## config.mk

```make
export PLATFORM = ihp-sg13g2
export DESIGN_NAME = reqc_s_queue_flat
export DESIGN_NICKNAME = d
export VERILOG_FILES = /design/src/rtl/reqc_s_queue_pkg.sv /design/src/rtl/reqc_s_queue_if.sv /design/src/rtl/reqc_s_1r1w.sv /design/src/rtl/reqc_s_queue.sv /design/src/flat_wrapper.sv
export SDC_FILE = /design/constraint.sdc
export NUM_CORES = 1
export LEC_CHECK = 0
export BUFFER_PORTS_ARGS = -buffer_cell sg13g2_buf_2
export CAP_MARGIN = 30
export CORE_UTILIZATION = 45
export DETAILED_ROUTE_END_ITERATION = 7
export GPL_TIMING_DRIVEN = 0
export PLACE_DENSITY = 0.66
export SYNTH_ARGS = -nofsm -noshare
export SYNTH_HDL_FRONTEND = slang
export SYNTH_SLANG_ARGS = --single-unit
```

## constraint.sdc

```tcl
create_clock -name clk -period 1.7 [get_ports clk]
set_input_delay 0.085 -clock clk [delete_from_list [all_inputs] [get_ports clk]]
set_output_delay 0.085 -clock clk [all_outputs]
set_load 0.03 [all_outputs]
```

## src/rtl/reqc_s_queue_pkg.sv

```systemverilog
`default_nettype none
// ============================================================================
//  Module      : reqc_s_queue_pkg
//  Description : Shared sizing constants for the arbiter request queue.
//  Revision    : 1.0 - initial release
// ============================================================================
package reqc_s_queue_pkg;

    localparam int REQC_DW    = 36;             // request word width
    localparam int REQC_AW    = 2;              // RAM address width
    localparam int REQC_DEPTH = 1 << REQC_AW;   // queue depth (4)

    // Pointer/count increment of the full pointer width (slot bits + wrap bit)
    localparam logic [REQC_AW:0] REQC_PTR_ONE  = (REQC_AW+1)'(1);
    localparam logic [REQC_AW:0] REQC_PTR_ZERO = '0;

endpackage : reqc_s_queue_pkg
`default_nettype wire

```

## src/rtl/reqc_s_queue_if.sv

```systemverilog
`default_nettype none
// ============================================================================
//  Module      : reqc_s_queue_if
//  Description : Producer/consumer handshake bundle of the request queue.
//                slave = the queue, master = the surrounding logic.
//  Revision    : 1.0 - initial release
// ============================================================================
interface reqc_s_queue_if
    import reqc_s_queue_pkg::*;
#(
    parameter int DW = REQC_DW,
    parameter int AW = REQC_AW
) ();

    logic           flush;
    logic           req_valid;
    logic           req_ready;
    logic [DW-1:0]  req_data;
    logic           out_valid;
    logic           out_ready;
    logic [DW-1:0]  out_data;
    logic [AW:0]    count;
    logic           err_ovf;
    logic           err_unf;

    modport slave (
        input  flush, req_valid, req_data, out_ready,
        output req_ready, out_valid, out_data, count, err_ovf, err_unf
    );

    modport master (
        output flush, req_valid, req_data, out_ready,
        input  req_ready, out_valid, out_data, count, err_ovf, err_unf
    );

endinterface : reqc_s_queue_if
`default_nettype wire

```

## src/rtl/reqc_s_1r1w.sv

```systemverilog
`default_nettype none
// ============================================================================
//  Module      : reqc_s_1r1w
//  Description : 1-read/1-write RAM with registered read address. Read data
//                is the array word at the registered address, so a write and
//                an address update on the same edge are visible together.
//  Revision    : 1.0 - initial release
// ============================================================================
module reqc_s_1r1w
    import reqc_s_queue_pkg::*;
#(
    parameter int DW = REQC_DW,
    parameter int AW = REQC_AW
) (
    input  wire logic           clk,
    input  wire logic           rst_n,
    input  wire logic           wen_i,
    input  wire logic [AW-1:0]  wadr_i,
    input  wire logic [DW-1:0]  wdata_i,
    input  wire logic [AW-1:0]  radr_i,
    output logic      [DW-1:0]  rdata_o
);

    localparam int DEPTH = 1 << AW;

    logic [DW-1:0] mem_q [DEPTH];
    logic [AW-1:0] radr_q;

    // Storage array: contents are deliberately not reset
    always_ff @(posedge clk) begin
        if (wen_i) begin
            mem_q[wadr_i] <= wdata_i;
        end
    end

    // Read address register; reset only so read data is defined after reset
    always_ff @(posedge clk or negedge rst_n) begin
        if (!rst_n) begin
            radr_q <= '0;
        end else begin
            radr_q <= radr_i;
        end
    end

    assign rdata_o = mem_q[radr_q];

endmodule : reqc_s_1r1w
`default_nettype wire

```

## src/rtl/reqc_s_queue.sv

```systemverilog
`default_nettype none
// ============================================================================
//  Module      : reqc_s_queue
//  Description : 4-entry show-ahead request queue controller. Pointers carry
//                a wrap bit to tell full from empty; the RAM read address is
//                the next-state read pointer so the oldest word is always
//                presented without a fetch cycle.
//  Revision    : 1.0 - initial release
// ============================================================================
module reqc_s_queue
    import reqc_s_queue_pkg::*;
(
    input  wire logic       clk,
    input  wire logic       rst_n,
    reqc_s_queue_if.slave   q_if
);

    logic [REQC_AW:0] wptr_q,  wptr_d;
    logic [REQC_AW:0] rptr_q,  rptr_d;
    logic [REQC_AW:0] count_q, count_d;
    logic             err_ovf_q, err_ovf_d;
    logic             err_unf_q, err_unf_d;

    logic             full;
    logic             req_ready;
    logic             out_valid;
    logic             push;
    logic             pop;

    // Ready depends only on registered pointers: no out_ready -> req_ready path
    assign full      = (wptr_q[REQC_AW-1:0] == rptr_q[REQC_AW-1:0]) &
                       (wptr_q[REQC_AW] != rptr_q[REQC_AW]);
    assign req_ready = ~full;
    assign out_valid = (count_q != REQC_PTR_ZERO);
    assign push      = q_if.req_valid & req_ready;
    assign pop       = out_valid & q_if.out_ready;

    // Next-state pointers, occupancy and sticky error flags
    always_comb begin
        wptr_d    = wptr_q;
        rptr_d    = rptr_q;
        count_d   = count_q;
        err_ovf_d = err_ovf_q | (q_if.req_valid & ~req_ready);
        err_unf_d = err_unf_q | (q_if.out_ready & ~out_valid);
        if (q_if.flush) begin
            // Flush wins over any push/pop issued in the same cycle
            wptr_d  = REQC_PTR_ZERO;
            rptr_d  = REQC_PTR_ZERO;
            count_d = REQC_PTR_ZERO;
        end else begin
            wptr_d = wptr_q + (push ? REQC_PTR_ONE : REQC_PTR_ZERO);
            rptr_d = rptr_q + (pop  ? REQC_PTR_ONE : REQC_PTR_ZERO);
            unique case ({push, pop})
                2'b10:   count_d = count_q + REQC_PTR_ONE;
                2'b01:   count_d = count_q - REQC_PTR_ONE;
                default: count_d = count_q;
            endcase
        end
    end

    // Controller state registers
    always_ff @(posedge clk or negedge rst_n) begin
        if (!rst_n) begin
            wptr_q    <= '0;
            rptr_q    <= '0;
            count_q   <= '0;
            err_ovf_q <= 1'b0;
            err_unf_q <= 1'b0;
        end else begin
            wptr_q    <= wptr_d;
            rptr_q    <= rptr_d;
            count_q   <= count_d;
            err_ovf_q <= err_ovf_d;
            err_unf_q <= err_unf_d;
        end
    end

    reqc_s_1r1w #(
        .DW (REQC_DW),
        .AW (REQC_AW)
    ) u_ram (
        .clk     (clk),
        .rst_n   (rst_n),
        .wen_i   (push & ~q_if.flush),
        .wadr_i  (wptr_q[REQC_AW-1:0]),
        .wdata_i (q_if.req_data),
        .radr_i  (rptr_d[REQC_AW-1:0]),
        .rdata_o (q_if.out_data)
    );

    assign q_if.req_ready = req_ready;
    assign q_if.out_valid = out_valid;
    assign q_if.count     = count_q;
    assign q_if.err_ovf   = err_ovf_q;
    assign q_if.err_unf   = err_unf_q;

endmodule : reqc_s_queue
`default_nettype wire
```

## src/flat_wrapper.sv

```systemverilog
// flat-port wrapper written by rule: the top's interface ports become plain ports
module reqc_s_queue_flat import reqc_s_queue_pkg::*;
  (clk, rst_n, q_if_flush, q_if_req_valid, q_if_req_data, q_if_out_ready, q_if_req_ready, q_if_out_valid, q_if_out_data, q_if_count, q_if_err_ovf, q_if_err_unf);
  reqc_s_queue_if q_if_i ();
  input  wire logic clk;
  input  wire logic rst_n;
  input wire logic [$bits(q_if_i.flush)-1:0] q_if_flush;
  input wire logic [$bits(q_if_i.req_valid)-1:0] q_if_req_valid;
  input wire logic [$bits(q_if_i.req_data)-1:0] q_if_req_data;
  input wire logic [$bits(q_if_i.out_ready)-1:0] q_if_out_ready;
  output wire logic [$bits(q_if_i.req_ready)-1:0] q_if_req_ready;
  output wire logic [$bits(q_if_i.out_valid)-1:0] q_if_out_valid;
  output wire logic [$bits(q_if_i.out_data)-1:0] q_if_out_data;
  output wire logic [$bits(q_if_i.count)-1:0] q_if_count;
  output wire logic [$bits(q_if_i.err_ovf)-1:0] q_if_err_ovf;
  output wire logic [$bits(q_if_i.err_unf)-1:0] q_if_err_unf;
  assign q_if_i.flush = q_if_flush;
  assign q_if_i.req_valid = q_if_req_valid;
  assign q_if_i.req_data = q_if_req_data;
  assign q_if_i.out_ready = q_if_out_ready;
  assign q_if_req_ready = q_if_i.req_ready;
  assign q_if_out_valid = q_if_i.out_valid;
  assign q_if_out_data = q_if_i.out_data;
  assign q_if_count = q_if_i.count;
  assign q_if_err_ovf = q_if_i.err_ovf;
  assign q_if_err_unf = q_if_i.err_unf;
  reqc_s_queue u_core (.clk(clk), .rst_n(rst_n), .q_if(q_if_i));
endmodule
```

==> results of run 1 <==
-- synth_stat cells, types with 5 or more instances --
master    number  share of area (%)
a221oi_1       5               0.56
buf_1          9               0.51
buf_8         16                2.9
dfrbpq_1     155                 59
inv_1          8               0.34
mux2_1       145                 20
mux4_1        36                 11
nor2_1        11               0.62
nor3_1         5               0.35
nor4_1         5               0.42
-- final cells by class --
type / instances / area, um2 / area share, %
buffer: 32 / 626.0 / 3.627
clock buffer: 49 / 1504 / 8.714
clock inverter: 5 / 27.22 / 0.1577
inverter: 9 / 50.80 / 0.2943
multi-input combinational: 240 / 4658 / 26.98
sequential: 155 / 7593 / 43.99
tie: 144 / 1045 / 6.055
timing repair buffer: 149 / 1756 / 10.18
-- flip-flops by register name, summed over array words and instances, names as in the netlist --
register / count
u_core.wptr_q: 3
u_core.q_if.err_unf: 1
u_core.rptr_q: 3
u_core.q_if.err_ovf: 1
u_core.u_ram.mem_q: 144
u_core.q_if.count: 3
-- repair_timing --
action,4_1_cts,5_1_grt
setup endpoints to repair,150,96
resized for setup,43,10
endpoints found under the hold margin,147,0
setup buffers,0,3
pin swaps,0,3
hold buffers,37,0
-- through the flow --
stage | instances | power (uW) | setup TNS, ps
detailed placement | 689 | 8377 | -33710
global placement | 660 | 8276 | 0
finish | 783 | 12420 | 0
floorplan | 580 | 7790 | 0
CTS | 780 | 12490 | 0
global route | 783 | 12840 | 0
-- power breakdown --
part           switching (uW)  internal [uW]
clock                    1220           2800
combinational             824           1100
sequential                322           6170
total                    2360          10100
-- worst max-delay path by stage --
stage | from | to | depth (start not counted) | slack [ps]
2_1_floorplan | u_core.wptr_q[0] | u_core.u_ram.mem_q[1][10] | 8 | 540
3_3_place_gp | u_core.rptr_q[0] | q_if_out_data[26] | 5 | 370
3_5_place_dp | u_core.rptr_q[0] | u_core.u_ram.mem_q[0][35] | 11 | -500
4_1_cts | u_core.rptr_q[0] | u_core.u_ram.mem_q[2][8] | 11 | 20
5_1_grt | u_core.wptr_q[0] | u_core.u_ram.mem_q[3][8] | 10 | 40
6_report | u_core.wptr_q[0] | u_core.u_ram.mem_q[3][8] | 10 | 140
-- layer usage --
layer	global-route usage, %	wire length, um	up-vias
Metal2	19.02	12840	1994
Metal3	11.86	10040	37
Metal5	0	0	-
Metal4	0.04262	162	0
Metal1	-	-	2339
-- logic make-up after synthesis --
| group | count (synthesis) | share of synthesized area (%) |
|---|---|---|
| mux | 181 | 30.97 |
| flops | 155 | 58.75 |
| simple gates | 42 | 3.327 |
| buf+inv | 41 | 5.152 |
| compound gates | 11 | 1.067 |
| xor+xnor | 6 | 0.6739 |
| other cells | 1 | 0.05616 |
==> results.cfg, run 1 <==
[worst_setup_path]
slowest_stage = mux2_1
reg2reg_depth = 10
crit_top_cell = buf_8
required_ps = 1940
path_cells = buf_8 > xor2_1 > nor3_2 > buf_8 > nor4_2 > buf_8 > buf_4 > buf_8 > buf_2 > mux2_1
regToRegSetupSlack_ps = 140
cp_num_buf_inv = 6
end_kind = flip-flop
worstSetupPathType = flip-flop to flip-flop
cp_top_family = buffers and inverters
cp_max_fo = 8
r2r_end = u_core.u_ram.mem_q[3][8]
critPathArrivalTime_ps = 1800
rr_startpoint = u_core.wptr_q[0]
start_kind = flip-flop
slowest_delay_ps = 200

[cts]
cts_tree = built
cts-root-buf = buf_8
clock_sinks = 155
clock_latency_ps = 380
cts_buffers = 49
htree_levels = 5
cts.path.max_buffers = 3
clk_pin_slew_ps = 30

[cells_and_area]
mostFrequentLayoutCells = 155 x dfrbpq_1, 145 x mux2_1, 144 x tiehi
diodes = 0
drive_gt1_share_pct = 23.63
stdcell_area_um2 = 17260
fillers = 1314
nNetsFinal = 821
final_util_pct = 61.42
layout_commonest_cell = dfrbpq_1
area_growth_pct = 33.55

[synth]
synthCells = 437
netlist_area_um2 = 12920
ys_types = 29
synth_ff_type = dfrbpq_1
yosys_warnings = 1
synth.avg_cell_area_um2 = 29.57
ys_seq_elements = 155
seq_area_frac_synth_pct = 58.75

[route]
vias = 4370
drt-total-wl_um = 23040
routedWlPerCell_um = 29.42
firstDrtPassIters = 4
drt-initial-drc-count = 94
drc = 0
ant_nets = 0
routed_via_density = 5.581

[sta]
slew_headroom_pct = 88.99
worst_slew_pin_slew_ps = 276.2
rsz0062_at_grt = false
whs_ps = 13.70
drv_slew = 0
layout_setup_ws_ps = 142.3
period_share_pct = 91.63
max_freq_mhz = 642.0
skew_ps = 12.91
period_minus_slack_ps = 1558
hold_viol = 0
setup_viol = 0
drv_fanout = 1

[flow_run]
max_cap_viol_count = 0

[global_route]
grt_pass1_vias = 5058
grt_max_degree = 17
gr-total-overflow = 0
grt_usage_pct = 7.537
grt_pass1_wl_um = 35780
antenna_found_initial = 0

[die]
io_pins = 84
start_util_pct = 45.99
chipHeight_um = 204.5
taps = 0
die_x_um = 204.5
core_um2 = 28100
die-area_um2 = 41810
num_rows = 44

[place]
place_ws_ps = -500.6
hpwl_um = 17030
io_buffers = 80
place_area_um2 = 14900
gp_congestion = 0.4903

[pwr]
p_leak_uw = 0.8314
p_per_area_nw_per_um2 = 719.8
peakVddDrop_mv = 11.62

[hold_path]
hold_end = u_core.q_if.err_unf
worst_hold_startpoint = q_if_out_ready
hold_path.class = primary input to flip-flop
holdPathStages = 2

[status]
violations = fanout limit
status = complete, but fails checks
Note: power is estimated with default switching activity, not from simulation.
==> inputs of run 2 (changes only) <==
--- a/config.mk
+++ b/config.mk
@@ -7,6 +7,7 @@
 export LEC_CHECK = 0
 export BUFFER_PORTS_ARGS = -buffer_cell sg13g2_buf_2
 export CAP_MARGIN = 30
+export CORE_ASPECT_RATIO = 0.6
 export CORE_UTILIZATION = 45
 export DETAILED_ROUTE_END_ITERATION = 7
 export GPL_TIMING_DRIVEN = 0
==> run 2 against run 1 <==
Compared with the run above: the run still ends with fanout limit unresolved; sequential cell count unchanged; clock power about the same; first-iteration DRC count increased by 110%; largest power group unchanged; critical endpoint is now u_core.u_ram.mem_q[0][10]; utilization increased by 0.12 points; via count increased by 0.48%; non-clock buffer count increased by 1; count of clock-buffer cells in the layout unchanged.
==> results.cfg, run 2 (synthesis gave the netlist of run 1 again) <==
[route]
ant_nets = 0
vias = 4391
drt-initial-drc-count = 199
drc = 0
routed_via_density = 5.601
firstDrtPassIters = 4
routedWlPerCell_um = 29.40
drt-total-wl_um = 23050

[flow_run]
max_cap_viol_count = 0

[worst_setup_path]
cp_num_buf_inv = 6
critPathArrivalTime_ps = 1840
crit_top_cell = buf_8
cp_max_fo = 8
end_kind = flip-flop
slowest_delay_ps = 230
start_kind = flip-flop
worstSetupPathType = flip-flop to flip-flop
slowest_stage = buf_1
cp_top_family = buffers and inverters
required_ps = 1940
path_cells = buf_8 > xor2_1 > nor3_2 > buf_8 > buf_2 > or4_1 > buf_8 > buf_16 > buf_1 > mux2_1

[sta]
hold_viol = 0
setup_tns_ps = 0
drv_fanout = 1
max_freq_mhz = 627.7
whs_ps = 160.8
period_minus_slack_ps = 1593
period_share_pct = 93.72
worst_slew_pin_slew_ps = 266.8
layout_setup_ws_ps = 106.8
rsz0062_at_grt = false
skew_ps = 4.993
drv_slew = 0
setup_viol = 0
slew_headroom_pct = 89.36

[pwr]
p_per_area_nw_per_um2 = 719.6
p_leak_uw = 0.8277
peakVddDrop_mv = 9.594
power.total_uw = 12430

[die]
core_um2 = 28070
chipHeight_um = 166.3
start_util_pct = 46.04
num_rows = 34
taps = 0
io_pins = 84
die-area_um2 = 42200
die_x_um = 253.8

[hold_path]
hold_path.class = primary input to flip-flop

[place]
hpwl_um = 17170
gp_congestion = 0.4780
io_buffers = 80
place_ws_ps = -455.6
place_inst = 689

[global_route]
gr-total-overflow = 0
grt_pass1_wl_um = 36290
grt_usage_pct = 7.432
antenna_found_initial = 0
grt_pass1_vias = 5073
grt_max_degree = 17

[cts]
clock_sinks = 155
cts_buffers = 49
cts.path.max_buffers = 3
clk_pin_slew_ps = 20
clock_latency_ps = 360
htree_levels = 5
cts-root-buf = buf_8
cts_tree = built

[cells_and_area]
multi_input_area_um2 = 4658
fin_cells = 784
regMostFlops = u_core.u_ram.mem_q
largest_reg_flops = 144
layout_commonest_cell = dfrbpq_1
regArea_um2 = 7593
mostFrequentLayoutCells = 155 x dfrbpq_1, 145 x mux2_1, 144 x tiehi
diodes = 0
drive_gt1_share_pct = 23.21
nNetsFinal = 822
fillers = 1310
area_growth_pct = 33.67

[status]
violations = fanout limit
status = complete, but fails checks
-- run 2: cell types whose count changed in the layout (fill, tap and decap cells not counted), sizes merged --
cell,delta
dlygate4sd3,+2
buf,-1
-- run 2: layer usage --
| layer | GRT usage (%) | wire length [um] | vias up |
|---|---|---|---|
| Metal5 | 0 | 3 | - |
| Metal4 | 0 | 181 | 2 |
| Metal2 | 17.89 | 12140 | 2005 |
| Metal3 | 12.39 | 10720 | 45 |
| Metal1 | - | - | 2339 |
-- run 2: worst reg2reg max path: cells and delay by family, from the launching register on --
family	cells	stage delay [ps]
DFF	1	180
xor gates and xnor gates	1	120
and+or+nand+nor	2	260
muxes	1	230
buffers and inverters	6	700
-- run 2: repair_timing --
item,CTS,global route
endpoints found under the setup margin,142,104
setup buffers,0,2
gates resized for setup,42,7
pin swaps,0,2
hold buffers,39,0
hold endpoints to repair,150,0
-- run 2: layout make-up --
type                       count  area share (%)
clock buffer                  49           8.707
tie                          144           6.050
timing repair buffer         150           10.27
multi-input combinational    240           26.96
inverter                       9          0.2941
buffer                        32           3.603
sequential                   155           43.96
clock inverter                 5          0.1575
-- run 2: power breakdown --
part	internal [uW]	switching [uW]
logic	1100	825
clock network	2790	1220
registers	6170	320
-- run 2: metrics by stage --
step           util, %  area [um2]
4_1_cts          61.33       17220
5_1_grt          61.54       17270
6_report         61.54       17270
3_3_place_gp     52.33       14690
2_1_floorplan        -       13960
3_5_place_dp     53.08       14900
-- run 2: worst paths after layout --
check                                     from                        end  slack, ps  depth (start not counted)
setup / recovery              u_core.rptr_q[0]  u_core.u_ram.mem_q[0][10]        110                         10
hold / removal                      q_if_flush           u_core.wptr_q[2]        160                          4
setup reg to reg              u_core.rptr_q[0]  u_core.u_ram.mem_q[0][10]        110                         10
hold reg to reg            u_core.q_if.err_unf        u_core.q_if.err_unf        280                          1
max in group asynchronous                rst_n           u_core.rptr_q[0]       1110                          3
min in group asynchronous                rst_n           u_core.wptr_q[0]        280                          2
==> inputs of run 3 (changes only) <==
--- a/config.mk
+++ b/config.mk
@@ -7,11 +7,12 @@
 export LEC_CHECK = 0
 export BUFFER_PORTS_ARGS = -buffer_cell sg13g2_buf_2
 export CAP_MARGIN = 30
-export CORE_ASPECT_RATIO = 0.6
+export CORE_ASPECT_RATIO = 1.1
 export CORE_UTILIZATION = 45
 export DETAILED_ROUTE_END_ITERATION = 7
 export GPL_TIMING_DRIVEN = 0
 export PLACE_DENSITY = 0.66
+export SETUP_SLACK_MARGIN = 0.4
 export SYNTH_ARGS = -nofsm -noshare
 export SYNTH_HDL_FRONTEND = slang
 export SYNTH_SLANG_ARGS = --single-unit
==> run 3 against run 2 <==
Compared with the run above: the flow still finishes with violations (fanout limit); design area up 14%; via count grew 4.4%; routed wire length grew 7.2%; fmax up 12%; utilization grew 8.4 points; non-clock buffer count grew 43; final cell count rose by 5.5%; clock skew increased by 0.87 ps; total power increased by 3.2%; sequential share of layout area decreased by 5.3 points; highest routed layer is now Metal4.
==> results.cfg, run 3 (synthesis gave the netlist of run 1 again) <==
[die]
num_rows = 46
taps = 0
die_x_um = 196.6
io_pins = 84
chipHeight_um = 212.7
die-area_um2 = 41820
start_util_pct = 46.09
core_um2 = 28040

[status]
status = complete, but fails checks
violations = fanout limit

[cts]
cts_tree = built
cts_buffers = 49
clock_latency_ps = 370
cts-root-buf = buf_8
cts.path.max_buffers = 3
clock_sinks = 155
clk_pin_slew_ps = 30
htree_levels = 5

[sta]
setup_tns_ps = 0
max_freq_mhz = 702.9
whs_ps = 62.94
setup_viol = 0
drv_slew = 0
drv_fanout = 1
period_share_pct = 83.68
slew_headroom_pct = 90.38
period_minus_slack_ps = 1423
skew_ps = 5.861
hold_viol = 0
worst_slew_pin_slew_ps = 241.2
rsz0062_at_grt = true

[cells_and_area]
regMostFlops = u_core.u_ram.mem_q
layout_commonest_cell = dfrbpq_1
diodes = 0
fillers = 1139
mostFrequentLayoutCells = 153 x dfrbpq_1, 145 x mux2_1, 144 x tiehi
area_growth_pct = 51.87
nNetsFinal = 865
largest_reg_flops = 144
fin_cells = 827
drive_gt1_share_pct = 27.21
stdcell_area_um2 = 19630

[place]
gp_congestion = 0.5403
hpwl_um = 16720
io_buffers = 80
place_inst = 689
place_area_um2 = 14900

[pwr]
p_leak_uw = 0.7554
p_per_area_nw_per_um2 = 653.7
peakVddDrop_mv = 6.514

[worst_setup_path]
regToRegSetupSlack_ps = 280
r2r_end = u_core.u_ram.mem_q[0][27]
required_ps = 1950
reg2reg_depth = 11
cp_max_fo = 8
start_kind = flip-flop
crit_start = u_core.rptr_q[0]
cp-endpoint = u_core.u_ram.mem_q[0][27]
worstSetupPathType = flip-flop to flip-flop
end_kind = flip-flop
rr_startpoint = u_core.rptr_q[0]
critPathArrivalTime_ps = 1670

[global_route]
grt_usage_pct = 7.805
grt_pass1_wl_um = 36840
grt_pass1_vias = 5137
gr-total-overflow = 0
antenna_found_initial = 0
grt_max_degree = 17

[route]
drt-total-wl_um = 24720
routed_via_density = 5.543
drc = 0
routedWlPerCell_um = 29.89
drt-initial-drc-count = 156
firstDrtPassIters = 4
ant_nets = 0
vias = 4584

[hold_path]
holdPathStages = 4
hold_path.class = primary input to flip-flop
worst_hold_startpoint = q_if_req_valid

[flow_run]
max_cap_viol_count = 0
## run 3: power breakdown
group / total [uW] / switching, uW / internal [uW]
Clock: 4030 / 1240 / 2800
Combinational: 2310 / 888 / 1420
Sequential: 6490 / 320 / 6170
Total: 12800 / 2450 / 10400
## run 3: per-stage QoR
step	setup WS, ps	power, uW	util [%]
CTS	251.8	12750	67.24
global route	204.5	13250	69.99
finish	277.4	12830	69.99
global placement	351.7	8278	52.37
floorplan	539.0	7790	-
detailed placement	-444.3	8371	53.13
## run 3: critical path, stage by stage, from the launching register on
cell and delay (ps):
dfrbpq_1 180, buf_8 80, xor2_1 150, nor3_2 80
buf_8 80, buf_16 70, or4_1 180, buf_8 100
buf_16 80, buf_16 70, buf_16 80, mux2_1 130
## run 3: worst min-delay path by stage
stage                                 endpoint
final                     u_core.q_if.count[1]
after global routing      u_core.q_if.count[2]
after CTS                 u_core.q_if.count[1]
after detailed placement   u_core.q_if.err_ovf
after global placement     u_core.q_if.err_unf
after floorplan           u_core.q_if.count[0]
## run 3: repair_timing
item | in CTS | in global routing
setup buffers | 34 | 12
hold endpoints to repair | 148 | 0
hold buffers | 38 | 0
resized for setup | 172 | 65
pin swaps | 10 | 9
setup endpoints to repair | 186 | 182
## run 3: metal layers
| layer | global-route usage [%] | vias to the layer above | routed length [um] |
|---|---|---|---|
| Metal1 | - | 2437 | - |
| Metal4 | 0.03199 | 0 | 331 |
| Metal2 | 20.06 | 2088 | 14060 |
| Metal5 | 0 | - | 0 |
| Metal3 | 12.03 | 59 | 10330 |
## run 3: layout make-up
type,instances,area [um2],area share (%)
Buffer,32,981.6,5.001
Clock buffer,49,1504,7.663
Clock inverter,5,27.22,0.1387
Inverter,9,63.50,0.3235
Multi-Input combinational cell,240,4676,23.82
Sequential cell,155,7597,38.70
Tie cell,144,1045,5.324
Timing Repair Buffer,193,3734,19.02
